Note: the PDK is modified. The flow below ran on IHP SG13G2 with a modified .lib file, in which the cells' delays, pin capacitances and power were randomly rescaled. The results are therefore not those of the original IHP SG13G2. The other PDK files (.lef, .gds, wire RC) are unchanged.

### src/rtl/ex_muldiv_unit.sv
// ex_muldiv_unit: iterative RV32M multiply/divide beside the ALU (radix-2 shift-add multiply, restoring divide).
// Latency: result_valid is high after edge XLEN+2 counting the start edge as 1; with MULDIV_FASTPATH_EN, trivial cases finish after edge 1.
// Backpressure: none accepted downstream; holds IF/ID/EX via stall_req until the one-cycle result_valid pulse.
module ex_muldiv_unit #(
    parameter int XLEN  = 32,
    parameter int CNT_W = 6
) (
    input  logic            clk,
    input  logic            resetn,
    input  logic            start,
    input  logic [2:0]      op,
    input  logic [XLEN-1:0] operand_a,
    input  logic [XLEN-1:0] operand_b,
    input  logic [4:0]      rd_address_in,
    input  logic            flush,
    output logic            stall_req,
    output logic            busy,
    output logic            result_valid,
    output logic [XLEN-1:0] result,
    output logic [4:0]      rd_address_out
);

    typedef enum logic [1:0] {
        S_IDLE = 2'd0,
        S_CALC = 2'd1,
        S_FIX  = 2'd2,
        S_DONE = 2'd3
    } state_t;

    localparam logic [2:0] OP_MUL    = 3'b000;
    localparam logic [2:0] OP_MULH   = 3'b001;
    localparam logic [2:0] OP_MULHSU = 3'b010;
    localparam logic [2:0] OP_MULHU  = 3'b011;
    localparam logic [2:0] OP_DIV    = 3'b100;
    localparam logic [2:0] OP_DIVU   = 3'b101;
    localparam logic [2:0] OP_REM    = 3'b110;

    localparam logic [CNT_W-1:0] CNT_LAST = CNT_W'(XLEN - 1);

    state_t           state_q;
    logic [CNT_W-1:0] cnt_q;
    logic [2:0]       op_q;
    logic [4:0]       rd_q;
    logic             a_neg_q;
    logic             b_neg_q;
    logic [XLEN-1:0]  a_mag_q;
    logic [XLEN-1:0]  b_mag_q;
    // hi_q/lo_q: product {hi,lo} for multiply; remainder (hi) and dividend/quotient shift register (lo) for divide
    logic [XLEN-1:0]  hi_q;
    logic [XLEN-1:0]  lo_q;
    logic [XLEN-1:0]  result_q;
    logic [4:0]       rd_out_q;
    logic             valid_q;

    logic             a_signed;
    logic             b_signed;
    logic             a_neg_d;
    logic             b_neg_d;
    logic [XLEN-1:0]  a_mag_d;
    logic [XLEN-1:0]  b_mag_d;

    // Decode operand signedness from funct3 and take magnitudes at issue time
    always_comb begin
        a_signed = (op == OP_MUL) | (op == OP_MULH) | (op == OP_MULHSU) |
                   (op == OP_DIV) | (op == OP_REM);
        b_signed = (op == OP_MUL) | (op == OP_MULH) | (op == OP_DIV) | (op == OP_REM);
        a_neg_d  = a_signed & operand_a[XLEN-1];
        b_neg_d  = b_signed & operand_b[XLEN-1];
        a_mag_d  = a_neg_d ? ('0 - operand_a) : operand_a;
        b_mag_d  = b_neg_d ? ('0 - operand_b) : operand_b;
    end

    logic [XLEN:0]   mul_sum;
    logic [XLEN:0]   div_tmp;
    logic [XLEN-1:0] div_diff;
    logic            div_ge;
    logic [XLEN-1:0] hi_d;
    logic [XLEN-1:0] lo_d;

    // One radix-2 iteration: shift-add for multiply, restoring subtract for divide
    always_comb begin
        mul_sum  = {1'b0, hi_q} + {1'b0, a_mag_q & {XLEN{lo_q[0]}}};
        div_tmp  = {hi_q, lo_q[XLEN-1]};
        div_ge   = (div_tmp >= {1'b0, b_mag_q});
        // div_tmp < 2*divisor whenever it is subtracted, so the difference fits XLEN bits
        div_diff = div_tmp[XLEN-1:0] - b_mag_q;
        if (op_q[2]) begin
            hi_d = div_ge ? div_diff : div_tmp[XLEN-1:0];
            lo_d = {lo_q[XLEN-2:0], div_ge};
        end else begin
            hi_d = mul_sum[XLEN:1];
            lo_d = {mul_sum[0], lo_q[XLEN-1:1]};
        end
    end

    logic [2*XLEN-1:0] prod_raw;
    logic [2*XLEN-1:0] prod_fix;
    logic [XLEN-1:0]   quo_fix;
    logic [XLEN-1:0]   rem_fix;
    logic [XLEN-1:0]   fix_res;

    // Sign correction and word select; a zero divisor keeps the all-ones quotient unsigned-looking
    always_comb begin
        prod_raw = {hi_q, lo_q};
        prod_fix = (a_neg_q ^ b_neg_q) ? ('0 - prod_raw) : prod_raw;
        quo_fix  = ((a_neg_q ^ b_neg_q) && (b_mag_q != '0)) ? ('0 - lo_q) : lo_q;
        rem_fix  = a_neg_q ? ('0 - hi_q) : hi_q;
        fix_res  = rem_fix;
        case (op_q)
            OP_MUL:                       fix_res = prod_fix[XLEN-1:0];
            OP_MULH, OP_MULHSU, OP_MULHU: fix_res = prod_fix[2*XLEN-1:XLEN];
            OP_DIV, OP_DIVU:              fix_res = quo_fix;
            default:                      fix_res = rem_fix;
        endcase
    end

`ifdef MULDIV_FASTPATH_EN
    localparam logic [XLEN-1:0] MIN_NEG = {1'b1, {(XLEN-1){1'b0}}};

    logic            fast_hit;
    logic [XLEN-1:0] fast_res;

    // Detect operations whose result is known from the raw operands alone
    always_comb begin
        fast_hit = 1'b0;
        fast_res = '0;
        if (op[2]) begin
            if (operand_b == '0) begin
                fast_hit = 1'b1;
                fast_res = op[1] ? operand_a : '1;
            end else if (!op[0] && (operand_a == MIN_NEG) && (operand_b == '1)) begin
                fast_hit = 1'b1;
                fast_res = op[1] ? '0 : MIN_NEG;
            end
        end else if ((operand_a == '0) || (operand_b == '0)) begin
            fast_hit = 1'b1;
            fast_res = '0;
        end
    end
`endif

    // Control FSM and datapath registers; flush aborts without touching result/rd_address_out
    always_ff @(posedge clk) begin
        if (!resetn) begin
            state_q  <= S_IDLE;
            cnt_q    <= '0;
            op_q     <= '0;
            rd_q     <= '0;
            a_neg_q  <= 1'b0;
            b_neg_q  <= 1'b0;
            a_mag_q  <= '0;
            b_mag_q  <= '0;
            hi_q     <= '0;
            lo_q     <= '0;
            result_q <= '0;
            rd_out_q <= '0;
            valid_q  <= 1'b0;
        end else if (flush) begin
            state_q <= S_IDLE;
            valid_q <= 1'b0;
        end else begin
            case (state_q)
                S_IDLE: begin
                    valid_q <= 1'b0;
                    if (start) begin
                        op_q    <= op;
                        rd_q    <= rd_address_in;
                        a_neg_q <= a_neg_d;
                        b_neg_q <= b_neg_d;
                        a_mag_q <= a_mag_d;
                        b_mag_q <= b_mag_d;
                        hi_q    <= '0;
                        lo_q    <= op[2] ? a_mag_d : b_mag_d;
                        cnt_q   <= '0;
                        state_q <= S_CALC;
`ifdef MULDIV_FASTPATH_EN
                        if (fast_hit) begin
                            result_q <= fast_res;
                            rd_out_q <= rd_address_in;
                            valid_q  <= 1'b1;
                            state_q  <= S_DONE;
                        end
`endif
                    end
                end
                S_CALC: begin
                    hi_q  <= hi_d;
                    lo_q  <= lo_d;
                    cnt_q <= cnt_q + CNT_W'(1);
                    if (cnt_q == CNT_LAST) begin
                        state_q <= S_FIX;
                    end
                end
                S_FIX: begin
                    result_q <= fix_res;
                    rd_out_q <= rd_q;
                    valid_q  <= 1'b1;
                    state_q  <= S_DONE;
                end
                default: begin
                    // DONE: ID/EX still shows the same instruction, so start is ignored here
                    valid_q <= 1'b0;
                    state_q <= S_IDLE;
                end
            endcase
        end
    end

    assign stall_req      = ((state_q == S_IDLE) & start & ~flush) |
                            (state_q == S_CALC) | (state_q == S_FIX);
    assign busy           = (state_q != S_IDLE);
    assign result_valid   = valid_q;
    assign result         = result_q;
    assign rd_address_out = rd_out_q;

endmodule

### config.mk
export PLATFORM = ihp-sg13g2
export DESIGN_NAME = ex_muldiv_unit
export DESIGN_NICKNAME = d
export VERILOG_FILES = /design/src/rtl/ex_muldiv_unit.sv
export SDC_FILE = /design/constraint.sdc
export NUM_CORES = 1
export LEC_CHECK = 0
export BUFFER_PORTS_ARGS = -buffer_cell sg13g2_buf_1
export CORE_MARGIN = 35
export CORE_UTILIZATION = 35
export CTS_CLUSTER_SIZE = 4
export DETAILED_ROUTE_END_ITERATION = 8
export LIB_FILES = /design/modified/sg13g2_stdcell_typ_1p20V_25C.lib
export MAX_ROUTING_LAYER = Metal4
export SLEW_MARGIN = 30
export SYNTH_ARGS = -nofsm -noshare
export SYNTH_HDL_FRONTEND = slang
export SYNTH_SLANG_ARGS = --single-unit
### constraint.sdc
create_clock -name clk -period 3.7 [get_ports clk]
set_input_delay 0.185 -clock clk [delete_from_list [all_inputs] [get_ports clk]]
set_output_delay 0.185 -clock clk [all_outputs]
set_load 0.02 [all_outputs]
### ihp-sg13g2_excerpts/config.mk
# From ihp-sg13g2/config.mk (excerpt)
# The design's config.mk overrides what is set with ?=.
export DONT_USE_CELLS += \
sg13g2_lgcp_1 \
sg13g2_sighold \
sg13g2_slgcp_1 \
sg13g2_dfrbp_2
export IO_PLACER_V ?= Metal2
export IO_PLACER_H ?= Metal3
export MIN_ROUTING_LAYER    ?= Metal2
export MAX_ROUTING_LAYER    ?= Metal5
### ihp-sg13g2_excerpts/tech.lef
# From ihp-sg13g2/lef/sg13g2_tech.lef (excerpt)
LAYER Metal2
  TYPE ROUTING ;
  DIRECTION VERTICAL ;
  PITCH 0.48 ;
  WIDTH 0.20 ;
END Metal2
LAYER Metal3
  TYPE ROUTING ;
  DIRECTION HORIZONTAL ;
  PITCH 0.42 ;
  WIDTH 0.20 ;
END Metal3
LAYER Metal4
  TYPE ROUTING ;
  DIRECTION VERTICAL ;
  PITCH 0.48 ;
  WIDTH 0.20 ;
END Metal4
LAYER Metal5
  TYPE ROUTING ;
  DIRECTION HORIZONTAL ;
  PITCH 0.42 ;
  WIDTH 0.20 ;
END Metal5
# From ihp-sg13g2/lef/sg13g2_stdcell.lef (excerpt)
SITE CoreSite
  CLASS CORE ;
  SIZE 0.48 BY 3.78 ;
END CoreSite
### ihp-sg13g2_excerpts/setRC.tcl
# From ihp-sg13g2/setRC.tcl (excerpt)
# Resistance in kohm and capacitance in pF, per um of wire. Final timing uses extracted values instead.
set_layer_rc -layer Metal2 -resistance 2.53519E-03 -capacitance 1.69121E-04
set_layer_rc -layer Metal3 -resistance 1.54329E-03 -capacitance 1.82832E-04
set_layer_rc -layer Metal4 -resistance 6.31424E-04 -capacitance 1.66454E-04
set_layer_rc -layer Metal5 -resistance 6.84051E-04 -capacitance 8.57431E-05
set_wire_rc -signal -resistance 2.07259E-03 -capacitance 1.73072E-04
set_wire_rc -clock -resistance 2.48603E-03 -capacitance 1.44812E-04
### ihp-sg13g2_excerpts/modified/cells.lib
/* Modified .lib (not the original IHP SG13G2 values) */
/* An excerpt, not the whole library; the values are the modified ones that the flow read. It holds,
   for a selection of cell families, the type with the most instances after synthesis. Some cells of
   the worst setup path after layout are included. Some of that path's arcs have their delay table,
   with only the index points near the path's slews and loads. Of an arc's conditions, only those
   that set its delay on the path are kept. The other tables are samples, cut to their first index
   points. Everything else is left out. */
/* /design/modified/sg13g2_stdcell_typ_1p20V_25C.lib (modified) */
library (sg13g2_stdcell_typ_1p20V_25C) {
  delay_model : table_lookup;
  capacitive_load_unit (1,pf);
  leakage_power_unit : "1pW";
  time_unit : "1ns";
  voltage_unit : "1V";
  nom_voltage : 1.2;
  power_lut_template (POWER_7x7ds1) {
    variable_1 : input_transition_time;
    variable_2 : total_output_net_capacitance;
  }
  lu_table_template (TIMING_DELAY_7x7ds1) {
    variable_1 : input_net_transition;
    variable_2 : total_output_net_capacitance;
  }
  power_lut_template (passive_POWER_7x1ds1) {
    variable_1 : input_transition_time;
  }
  cell (sg13g2_a21o_1) {
    area : 12.7008;
    pin (X) {
      direction : "output";
      function : "((A1*A2)+B1)";
      timing () {
        related_pin : "A2";
        timing_sense : positive_unate;
        timing_type : combinational;
        when : "!B1";
        cell_rise (TIMING_DELAY_7x7ds1) {
          index_1 ("0.174, 0.3294, 0.6408");
          index_2 ("0.001, 0.0234");
          values ( \
            "0.11658, 0.175707", \
            "0.146591, 0.207334", \
            "0.190301, 0.255262" \
          );
        }
      }
    }
    pin (A1) {
      direction : "input";
      capacitance : 0.00331545;
    }
    pin (A2) {
      direction : "input";
      capacitance : 0.00342495;
    }
    pin (B1) {
      direction : "input";
      capacitance : 0.00321059;
    }
  }
  cell (sg13g2_a21oi_1) {
    area : 9.072;
    cell_leakage_power : 159.123;
    pin (Y) {
      direction : "output";
      function : "!((A1*A2)+B1)";
    }
    pin (A1) {
      direction : "input";
      capacitance : 0.00367698;
    }
    pin (A2) {
      direction : "input";
      capacitance : 0.00372038;
    }
    pin (B1) {
      direction : "input";
      capacitance : 0.00351151;
    }
  }
  cell (sg13g2_and2_1) {
    area : 9.072;
    cell_leakage_power : 176.141;
    pin (X) {
      direction : "output";
      function : "(A*B)";
      timing () {
        related_pin : "A";
        timing_sense : positive_unate;
        timing_type : combinational;
        cell_rise (TIMING_DELAY_7x7ds1) {
          index_1 ("0.0186, 0.0966, 0.174");
          index_2 ("0.001, 0.0234");
          values ( \
            "0.0424304, 0.0864525", \
            "0.0630318, 0.107677", \
            "0.076551, 0.121725" \
          );
        }
      }
    }
    pin (A) {
      direction : "input";
      capacitance : 0.00368671;
    }
    pin (B) {
      direction : "input";
      capacitance : 0.00367737;
    }
  }
  cell (sg13g2_buf_1) {
    area : 7.2576;
    cell_leakage_power : 121.349;
    pin (X) {
      direction : "output";
      function : "A";
      timing () {
        related_pin : "A";
        timing_sense : positive_unate;
        timing_type : combinational;
        cell_fall (TIMING_DELAY_7x7ds1) {
          index_1 ("0.0186, 0.0966, 0.174");
          index_2 ("0.001, 0.0234, 0.039, 0.0648");
          values ( \
            "0.032146, 0.0658135, 0.0870921, 0.122102", \
            "0.0521436, 0.086703, 0.108022, 0.14306", \
            "0.0643068, 0.099713, 0.121098, 0.15623" \
          );
        }
      }
    }
    pin (A) {
      direction : "input";
      capacitance : 0.00221812;
    }
  }
  cell (sg13g2_dfrbpq_1) {
    area : 48.9888;
    cell_leakage_power : 408.413;
    pin (Q) {
      direction : "output";
      function : "IQ";
      timing () {
        related_pin : "CLK";
        timing_sense : non_unate;
        timing_type : rising_edge;
        cell_rise (TIMING_DELAY_7x7ds1) {
          index_1 ("0.0186, 0.0966");
          index_2 ("0.0234, 0.039");
          values ( \
            "0.137365, 0.164221", \
            "0.161015, 0.187943" \
          );
        }
      }
    }
    pin (CLK) {
      direction : "input";
      capacitance : 0.00337901;
      internal_power () {
        rise_power (passive_POWER_7x1ds1) {
          index_1 ("0.0186, 0.0966, 0.174");
          values ( \
            "0.00961072, 0.00927463, 0.0092976" \
          );
        }
      }
    }
    pin (D) {
      direction : "input";
      capacitance : 0.00173194;
    }
    pin (RESET_B) {
      direction : "input";
      capacitance : 0.00620573;
    }
    ff (IQ,IQN) {
      clear : "RESET_B'";
      clocked_on : "CLK";
      next_state : "D";
    }
  }
  cell (sg13g2_inv_1) {
    area : 5.4432;
    cell_leakage_power : 39.692;
    pin (Y) {
      direction : "output";
      function : "!(A)";
      timing () {
        related_pin : "A";
        timing_sense : negative_unate;
        timing_type : combinational;
        cell_rise (TIMING_DELAY_7x7ds1) {
          index_1 ("0.0186, 0.0966, 0.174");
          index_2 ("0.001, 0.0234");
          values ( \
            "0.0170687, 0.0704644", \
            "0.0330617, 0.105725", \
            "0.0410512, 0.133655" \
          );
        }
      }
    }
    pin (A) {
      direction : "input";
      capacitance : 0.0026954;
    }
  }
  cell (sg13g2_mux2_1) {
    area : 18.144;
    cell_leakage_power : 342.411;
    pin (X) {
      direction : "output";
      function : "(!S*A0)+(S*A1)";
      timing () {
        related_pin : "A0";
        timing_sense : positive_unate;
        timing_type : combinational;
        cell_rise (TIMING_DELAY_7x7ds1) {
          index_1 ("0.0186, 0.0966");
          index_2 ("0.001, 0.0234");
          values ( \
            "0.0730967, 0.138437", \
            "0.105955, 0.171603" \
          );
        }
      }
    }
    pin (A0) {
      direction : "input";
      capacitance : 0.00266933;
    }
    pin (A1) {
      direction : "input";
      capacitance : 0.00276923;
    }
    pin (S) {
      direction : "input";
      capacitance : 0.0048483;
    }
  }
  cell (sg13g2_nand2_1) {
    area : 7.2576;
    cell_leakage_power : 81.2456;
    pin (Y) {
      direction : "output";
      function : "!(A*B)";
      timing () {
        related_pin : "A";
        timing_sense : negative_unate;
        timing_type : combinational;
        cell_rise (TIMING_DELAY_7x7ds1) {
          index_1 ("0.0186, 0.0966");
          index_2 ("0.001, 0.0234");
          values ( \
            "0.0245354, 0.0938091", \
            "0.047202, 0.139874" \
          );
        }
      }
    }
    pin (A) {
      direction : "input";
      capacitance : 0.00274163;
    }
    pin (B) {
      direction : "input";
      capacitance : 0.00282921;
    }
  }
  cell (sg13g2_nor2_1) {
    area : 7.2576;
    cell_leakage_power : 106.971;
    pin (Y) {
      direction : "output";
      function : "!(A+B)";
    }
    pin (A) {
      direction : "input";
      capacitance : 0.00386166;
    }
    pin (B) {
      direction : "input";
      capacitance : 0.00370721;
    }
  }
  cell (sg13g2_nor2b_2) {
    area : 12.7008;
    pin (Y) {
      direction : "output";
      function : "!(A+!B_N)";
      timing () {
        related_pin : "B_N";
        timing_sense : positive_unate;
        timing_type : combinational;
        cell_rise (TIMING_DELAY_7x7ds1) {
          index_1 ("0.0186, 0.0966");
          index_2 ("0.001, 0.0468");
          values ( \
            "0.0707016, 0.192584", \
            "0.104926, 0.226914" \
          );
        }
      }
    }
    pin (A) {
      direction : "input";
      capacitance : 0.007203;
    }
    pin (B_N) {
      direction : "input";
      capacitance : 0.0034042;
    }
  }
  cell (sg13g2_o21ai_1) {
    area : 9.072;
    cell_leakage_power : 112.71;
    pin (Y) {
      direction : "output";
      function : "!((A1+A2)*B1)";
      timing () {
        related_pin : "A2";
        timing_sense : negative_unate;
        timing_type : combinational;
        cell_fall (TIMING_DELAY_7x7ds1) {
          index_1 ("0.0186, 0.0966, 0.174");
          index_2 ("0.001, 0.0234, 0.039");
          values ( \
            "0.042075, 0.14303, 0.21171", \
            "0.0669452, 0.180553, 0.25012", \
            "0.0805403, 0.211488, 0.284353" \
          );
        }
      }
      internal_power () {
        related_pin : "B1";
        rise_power (POWER_7x7ds1) {
          index_1 ("0.0186, 0.0966, 0.174");
          index_2 ("0.001, 0.0234, 0.039");
          values ( \
            "0.00172614, 0.00224959, 0.00224182", \
            "0.00156982, 0.00200902, 0.00204874", \
            "0.00172095, 0.00186158, 0.00200056" \
          );
        }
      }
    }
    pin (A1) {
      direction : "input";
      capacitance : 0.003911;
    }
    pin (A2) {
      direction : "input";
      capacitance : 0.0038751;
    }
    pin (B1) {
      direction : "input";
      capacitance : 0.00372317;
    }
  }
  cell (sg13g2_or2_1) {
    area : 9.072;
    cell_leakage_power : 88.4691;
    pin (X) {
      direction : "output";
      function : "(A+B)";
    }
    pin (A) {
      direction : "input";
      capacitance : 0.0025675;
    }
    pin (B) {
      direction : "input";
      capacitance : 0.002389;
    }
  }
  cell (sg13g2_or4_1) {
    area : 14.5152;
    pin (X) {
      direction : "output";
      function : "(A+B+C+D)";
      timing () {
        related_pin : "B";
        timing_sense : positive_unate;
        timing_type : combinational;
        cell_rise (TIMING_DELAY_7x7ds1) {
          index_1 ("0.0186, 0.0966, 0.174");
          index_2 ("0.001, 0.0234");
          values ( \
            "0.0734466, 0.14854", \
            "0.118936, 0.19442", \
            "0.150106, 0.226899" \
          );
        }
      }
    }
    pin (A) {
      direction : "input";
      capacitance : 0.00269136;
    }
    pin (B) {
      direction : "input";
      capacitance : 0.00259704;
    }
    pin (C) {
      direction : "input";
      capacitance : 0.00256297;
    }
    pin (D) {
      direction : "input";
      capacitance : 0.00247758;
    }
  }
  cell (sg13g2_tiehi) {
    area : 7.2576;
    cell_leakage_power : 53.4208;
    pin (L_HI) {
      direction : "output";
      function : "1";
    }
  }
  cell (sg13g2_xnor2_1) {
    area : 14.5152;
    cell_leakage_power : 262.935;
    pin (Y) {
      direction : "output";
      function : "!(A^B)";
      internal_power () {
        related_pin : "B";
        rise_power (POWER_7x7ds1) {
          index_1 ("0.0186, 0.0966, 0.174");
          index_2 ("0.001, 0.0234, 0.039");
          values ( \
            "0.00469325, 0.00467374, 0.00456727", \
            "0.00449431, 0.00458732, 0.00456472", \
            "0.0044976, 0.00459555, 0.0045631" \
          );
        }
      }
    }
    pin (A) {
      direction : "input";
      capacitance : 0.00584666;
    }
    pin (B) {
      direction : "input";
      capacitance : 0.00529184;
    }
  }
  cell (sg13g2_xor2_1) {
    area : 14.5152;
    pin (X) {
      direction : "output";
      function : "(A^B)";
      timing () {
        related_pin : "B";
        timing_sense : positive_unate;
        timing_type : combinational;
        when : "!A";
        cell_rise (TIMING_DELAY_7x7ds1) {
          index_1 ("0.0186, 0.0966");
          index_2 ("0.001, 0.0234");
          values ( \
            "0.0591385, 0.160644", \
            "0.083879, 0.1871" \
          );
        }
      }
    }
    pin (A) {
      direction : "input";
      capacitance : 0.00597508;
    }
    pin (B) {
      direction : "input";
      capacitance : 0.00534103;
    }
  }
}
The following results are with the modified .lib, not the original.
### Word-level counts from Yosys, hierarchy flattened

Index checks and enable logic that the tools add are counted.

| cells by class | value |
|---|---|
| order comparisons | 1 |
| mux-type cells | 20 |
| equality and inequality tests | 14 |
| bitwise logic cells | 16 |
| reduce and logical (&&, ||, !) cells | 14 |
| add/subtract/negate cells | 8 |

Operators with widths:

| cell | number |
|---|---|
| $mux W32 | 10 |
| $pmux W32 S2 | 2 |
| $sub A1 B32 Y32 const A | 4 |
| $pmux W32 S3 | 1 |
| $mux W64 | 1 |
| $sub A1 B64 Y64 const A | 1 |
| $add A32 B32 Y33 | 1 |
| $ge A33 B32 Y1 | 1 |
| $and A32 B32 Y32 | 1 |
| $reduce_bool A32 Y1 | 1 |
| $sub A32 B32 Y32 | 1 |
| $eq A3 B3 Y1 const B | 4 |
| $pmux W6 S2 | 1 |
| $eq A3 B2 Y1 const B | 3 |
| $or A1 B1 Y1 | 8 |
| $add A6 B1 Y6 const B | 1 |
| $eq A3 B1 Y1 const B | 2 |
| $eq A6 B5 Y1 const B | 1 |
| $logic_not A3 Y1 | 2 |
| $mux W6 | 1 |
| $pmux W2 S3 | 1 |
| $reduce_and A3 Y1 | 2 |
| $and A1 B1 Y1 | 4 |
| $mux W2 | 2 |
| 12 further kinds | 17 |

| word-level totals | value |
|---|---|
| register bits | 184 |
| logic and storage cells | 86 |
| output and inout bits | 40 |

### Logic depth before layout (Yosys ltp)

| logic depth | value |
|---|---|
| word-level depth | 10 |
| depth in mapped cells | 20 |
| gate-level depth less buffers | 13 |

### Least setup slack after synthesis

Ideal clock, no wire load.

| path | value |
|---|---|
| kind | input -> register |
| from | input operand_a[0] |
| to | register lo_q[31] |
| cell stages on the path | 17 |
| slack | 1.743 ns |
| data arrival time | 1.885 ns |
| cell sequence | buf_1 -> or4_1 -> buf_1 -> nor4_2 -> nand4_1 -> nor2_2 -> and3_1 -> buf_1 -> nand3b_1 -> nor2_1 -> buf_2 -> and3_1 -> nand2b_1 -> o21ai_1 -> nand2_1 -> a221oi_1 -> a21o_1 |

| between the ends | value |
|---|---|
| word-level cells in the longest chain between the ends | 5 |

RTL lines:

| item | RTL line | source |
|---|---|---|
| start: declaration | 12 | `input logic [XLEN-1:0] operand_a,` |
| $sub A1 B32 Y32 | 69 | `a_mag_d = a_neg_d ? ('0 - operand_a) : operand_a;` |
| $mux W32 | 69 |  |
| $mux W32 | 173 | `lo_q <= op[2] ? a_mag_d : b_mag_d;` |
| $mux W32 | 165 | `if (start) begin` |
| $pmux W32 S2 | 162 | `case (state_q)` |
| end signal: assignment | 173 |  |
| end signal: assignment | 188 | `lo_q <= lo_d;` |
| end: declaration | 50 | `logic [XLEN-1:0] lo_q;` |

No other way between the ends. The select of a mux whose other input is x is not followed.
A chain may end at the register's enable or synchronous reset.

### Worst setup path after layout

| path | value |
|---|---|
| from | register b_mag_q[5] |
| to | register hi_q[20] |

| between the ends | value |
|---|---|
| word-level cells in the longest chain between the ends | 4 |
| elaborated cells between the ends (all ways) | 5 |

RTL lines:

| item | RTL line | source |
|---|---|---|
| start: declaration | 47 | `logic [XLEN-1:0] b_mag_q;` |
| start signal: assignment | 171 | `b_mag_q <= b_mag_d;` |
| $sub A32 B32 Y32 or $ge A33 B32 Y1 (tied branches) | 86, 84 |  |
| $mux W32 (*) | 88 | `hi_d = div_ge ? div_diff : div_tmp[XLEN-1:0];` |
| $mux W32 (*) | 87 | `if (op_q[2]) begin` |
| $pmux W32 S2 (*) | 162 |  |
| end signal: assignment | 187 | `hi_q <= hi_d;` |
| end: declaration | 49 | `logic [XLEN-1:0] hi_q;` |

Every way passes the cells marked *; elsewhere a longest branch is shown, timed or not.

### The excerpt's cells in the synthesized netlist

Cells by type:

| cell type | number | total area (um^2) |
|---|---|---|
| nor2_1 | 319 | 2315.2 |
| o21ai_1 | 266 | 2413.2 |
| buf_1 | 259 | 1879.7 |
| a21oi_1 | 241 | 2186.4 |
| nand2_1 | 233 | 1691.0 |
| dfrbpq_1 | 184 | 9013.9 |
| xnor2_1 | 173 | 2511.1 |
| inv_1 | 70 | 381.0 |
| xor2_1 | 68 | 987.0 |
| and2_1 | 51 | 462.7 |
| mux2_1 | 43 | 780.2 |
| or2_1 | 37 | 335.7 |
| a21o_1 | 30 | 381.0 |
| or4_1 | 10 | 145.2 |
| nor2b_2 | 5 | 63.5 |
| tiehi | 1 | 7.3 |
| types not in the excerpt (25) | 548 | 6286.4 |
| total | 2538 | 31840.4 |

### Cell delays on the worst setup path of the routed design

Extracted parasitics: loads include the wires, and delays are computed at the effective capacitance, not at the whole load.

| launch | value |
|---|---|
| kind | register -> register |
| launch clock arrival | 0.1665 ns |

Arcs:

| cell type | timing arc | edge in and out | wire delay to the input (ns) | slew at the input (ns) | fanout | load capacitance (pF) | arc delay (ns) |
|---|---|---|---|---|---|---|---|
| dfrbpq_1 | CLK->Q | rise->rise | 0.0000 | 0.0134 | 5 | 0.0260 | 0.1402 |
| nor2b_2 | B_N->Y | rise->rise | 0.0002 | 0.0690 | 3 | 0.0146 | 0.1290 |
| o21ai_1 | A1->Y | rise->fall | 0.0000 | 0.0696 | 2 | 0.0130 | 0.1260 |
| nor4_2 | D->Y | fall->rise | 0.0001 | 0.1015 | 4 | 0.0206 | 0.1865 |
| a21o_1 | A2->X | rise->rise | 0.0004 | 0.2050 | 1 | 0.0148 | 0.1590 |
| a221oi_1 | A2->Y | rise->fall | 0.0003 | 0.0607 | 3 | 0.0178 | 0.1226 |
| a221oi_1 | A2->Y | fall->rise | 0.0004 | 0.1169 | 1 | 0.0039 | 0.1481 |
| or4_1 | B->X | rise->rise | 0.0000 | 0.0978 | 3 | 0.0181 | 0.1769 |
| a221oi_1 | B1->Y | rise->fall | 0.0003 | 0.0926 | 2 | 0.0088 | 0.0918 |
| nor4_1 | B->Y | fall->rise | 0.0000 | 0.1002 | 8 | 0.0596 | 0.7465 |
| nor2_1 | A->Y | rise->fall | 0.0021 | 0.9136 | 2 | 0.0060 | 0.1585 |
| buf_1 | A->X | fall->fall | 0.0000 | 0.1331 | 8 | 0.0399 | 0.1149 |
| buf_1 | A->X | fall->fall | 0.0010 | 0.0788 | 6 | 0.0298 | 0.0902 |
| buf_1 | A->X | fall->fall | 0.0008 | 0.0600 | 5 | 0.0203 | 0.0721 |
| buf_1 | A->X | fall->fall | 0.0001 | 0.0436 | 5 | 0.0293 | 0.0799 |
| nand2_1 | A->Y | fall->rise | 0.0012 | 0.0589 | 1 | 0.0063 | 0.0554 |
| xor2_1 | B->X | rise->rise | 0.0001 | 0.0526 | 1 | 0.0050 | 0.0884 |
| o21ai_1 | A2->Y | rise->fall | 0.0000 | 0.0570 | 1 | 0.0036 | 0.0668 |

| end of the path | value |
|---|---|
| data arrival time | 2.9264 ns |
| required time | 3.7870 ns |
| slack | 0.8605 ns |

The following results are with the modified .lib, not the original.
==> flow_summary.ini <==
[clock_tree]
cts_buffers = 49
clk_root_buffer_cell = buf_16
clk_latency_ps = 170
clock-sinks = 184
htree_num_levels = 5
postCtsHoldBufs = 0
clk_pin_slew_ps = 10
cts_resized = 0
cts_buffer_depth = 3
cts_setup_buffers = 0
cts_tree = done

[global_routing]
grt_overflow = 0
grt_pass1_vias = 17479
grt_max_degree = 17
grt_use_total_pct = 11.03
grt_pass1_wl_mm = 127.4
antenna_found_initial = 1

[sta]
whs_ps = 165.1
finalSetupViolations = 0
fin_skew_ps = 7.706
final.min_clock_period_ps = 2840
grt_setup_unrepaired = false
tns_ps = 0
slew_viol_final = 0
drv_fanout = 1
worst_pin_slew_ps = 913.6
fmax_mhz = 352.2
fin_ws_ps = 860.5
hold_viol_final = 0
fin_crit_sh_pct = 76.74
relSlewSlack_pct = 63.56

[final_layout]
layout-drive-gt1-share_pct = 3.092
regArea_sq_um = 9014
multi_input_area_sq_um = 19300
postLayoutCellArea_sq_um = 34860
syn_to_final_growth_pct = 9.464
n_fill_cell = 5942
final_core_util_pct = 38.72
nets = 2851
fin_cells = 2782

[status]
violations = max-fanout violations
status = finished with violations

[synth]
synth_most_common_cell = nor2_1
seq_area_frac_synth_pct = 28.31
yosys.area.top_type_share_pct = 28.31
synth_cell_types = 41
synth_area_per_cell_sq_um = 12.55
yosys_warnings = 1
yosys-top-cells-area = dfrbpq_1 (28%), xnor2_1 (7.9%), o21ai_1 (7.6%), nor2_1 (7.3%), a21oi_1 (6.9%)
yosys-top-cells-count = nor2_1 (319), o21ai_1 (266), buf_1 (259), a21oi_1 (241), nand2_1 (233)
synthFlopType = dfrbpq_1
synth_largest_area_cell = dfrbpq_1
synth_area_sq_um = 31840
ys_ff_latch = 184
synthCells = 2538

[floorplan]
die_width_um = 371.6
die_y_um = 371.6
initial_utilization_pct = 35.37
die_area_sq_um = 138100
core_area_sq_um = 90020
tap_cells = 0
ioPinCount = 116
row_count = 79

[run]
maxCapViolCount = 0

[placement]
dp_slack_ps = 915.7
placed_cell_area_sq_um = 32510
gp_congestion = 0.6846
portBuffers = 115
dp_cells = 2724
dp_hpwl_mm = 71.13

[detailed_routing]
dr_wl_metal4_mm = 4.277
drt-total-wl_mm = 86.32
wl_metal3_mm = 42.35
first_pass_iters = 5
wl_per_cell_um = 31.03
dr.first_iter.drc_count = 1125
wl_metal2_mm = 39.70
drc = 0
ant_nets = 0
vias = 17724
drt-vias-per-instance = 6.371

[power]
irDropWorstVdd_uv = 5212
p_per_area_nw_per_um2 = 151.7
power.total_mw = 5.286
leakagePower_nw = 3357

[worst_setup_path]
cpMaxStageDelayCell = nor4_1
slowest_delay_ps = 750
crit_cells = 17
path_cells = nor2b_2 > o21ai_1 > nor4_2 > a21o_1 > a221oi_1 > a221oi_1 > or4_1 > a221oi_1 > nor4_1 > nor2_1 > buf_1 > buf_1 > buf_1 > buf_1 > nand2_1 > xor2_1 > o21ai_1
rr_worst_depth = 17
path_buf_inv = 4
worstPathArrival_ps = 2930
crit_top_cell = buf_1
crit_family = simple AND/OR/NAND/NOR gates
worst-setup-path-type = reg2reg
critPathCaptureType = flip-flop
critPathLaunchType = flip-flop
path_max_fanout = 8
worst_ep_required_time_ps = 3790

[hold_path]
hold_path_depth = 2
hold_class = in2reg
[logic make-up (layout without fill, tap and decap cells)]
family                    Yosys count  count (layout)  synth area share (%)
DFF                               184             184                 28.31
other                               1             185               0.02279
and+or+nand+nor                  1012            1012                 27.04
buffers and inverters             407             467                 11.06
AOI/OAI and AO/OA                 648             648                 20.00
xor gates and xnor gates          241             241                 10.99
muxes                              45              45                 2.576
[flip-flops by register name, summed over array words and instances (netlist names)]
signal and count:
op_q 3, b_neg_q 1, hi_q 32, state_q 2
lo_q 32, a_neg_q 1, rd_q 5, b_mag_q 32
result_valid 1, result 32, rd_address_out 5, a_mag_q 32
cnt_q 6
[cells in the final DEF (no fill, tap or decap), drive strengths merged, types with 45 or more instances in the layout]
master	count
a21oi	241
a221oi	50
a22oi	61
and2	51
buf	391
dfrbpq	184
inv	76
mux2	45
nand2	235
nand2b	62
nand3	66
nor2	320
nor2b	59
nor3	77
o21ai	266
tiehi	184
xnor2	173
xor2	68
[power by group]
part / internal, mW / total, mW / switching (mW)
sequential: 2.43 / 2.52 / 0.0878
combinational: 0.209 / 0.766 / 0.557
clock: 1.16 / 2.00 / 0.835
total: 3.80 / 5.29 / 1.48
[worst paths after layout]
check | start | slack (ps) | to
max | b_mag_q[5]$_SDFFE_PN0P_ | 860 | hi_q[20]$_SDFFE_PN0P_
min reg2reg | rd_q[2]$_SDFFE_PN0P_ | 200 | rd_address_out[2]$_SDFFE_PN0P_
min | resetn | 170 | rd_q[2]$_SDFFE_PN0P_
max reg2reg | b_mag_q[5]$_SDFFE_PN0P_ | 860 | hi_q[20]$_SDFFE_PN0P_
[per-layer routing]
layer	up-vias	part of all wire (%)	global-route usage, %
Metal5	-	0	-
Metal4	0	5.0	0.2601
Metal3	568	49	14.23
Metal2	8226	46	17.83
Metal1	8930	-	-
[cell type report]
cell class	count	share of cell area, %
Clock buffer	57	6.710
Multi-Input combinational cell	1946	55.37
Sequential cell	184	25.86
Antenna cell	1	0.01562
Inverter	76	1.260
Timing Repair Buffer	334	6.954
Tie cell	184	3.831
Power figures use the tool's default switching activity.
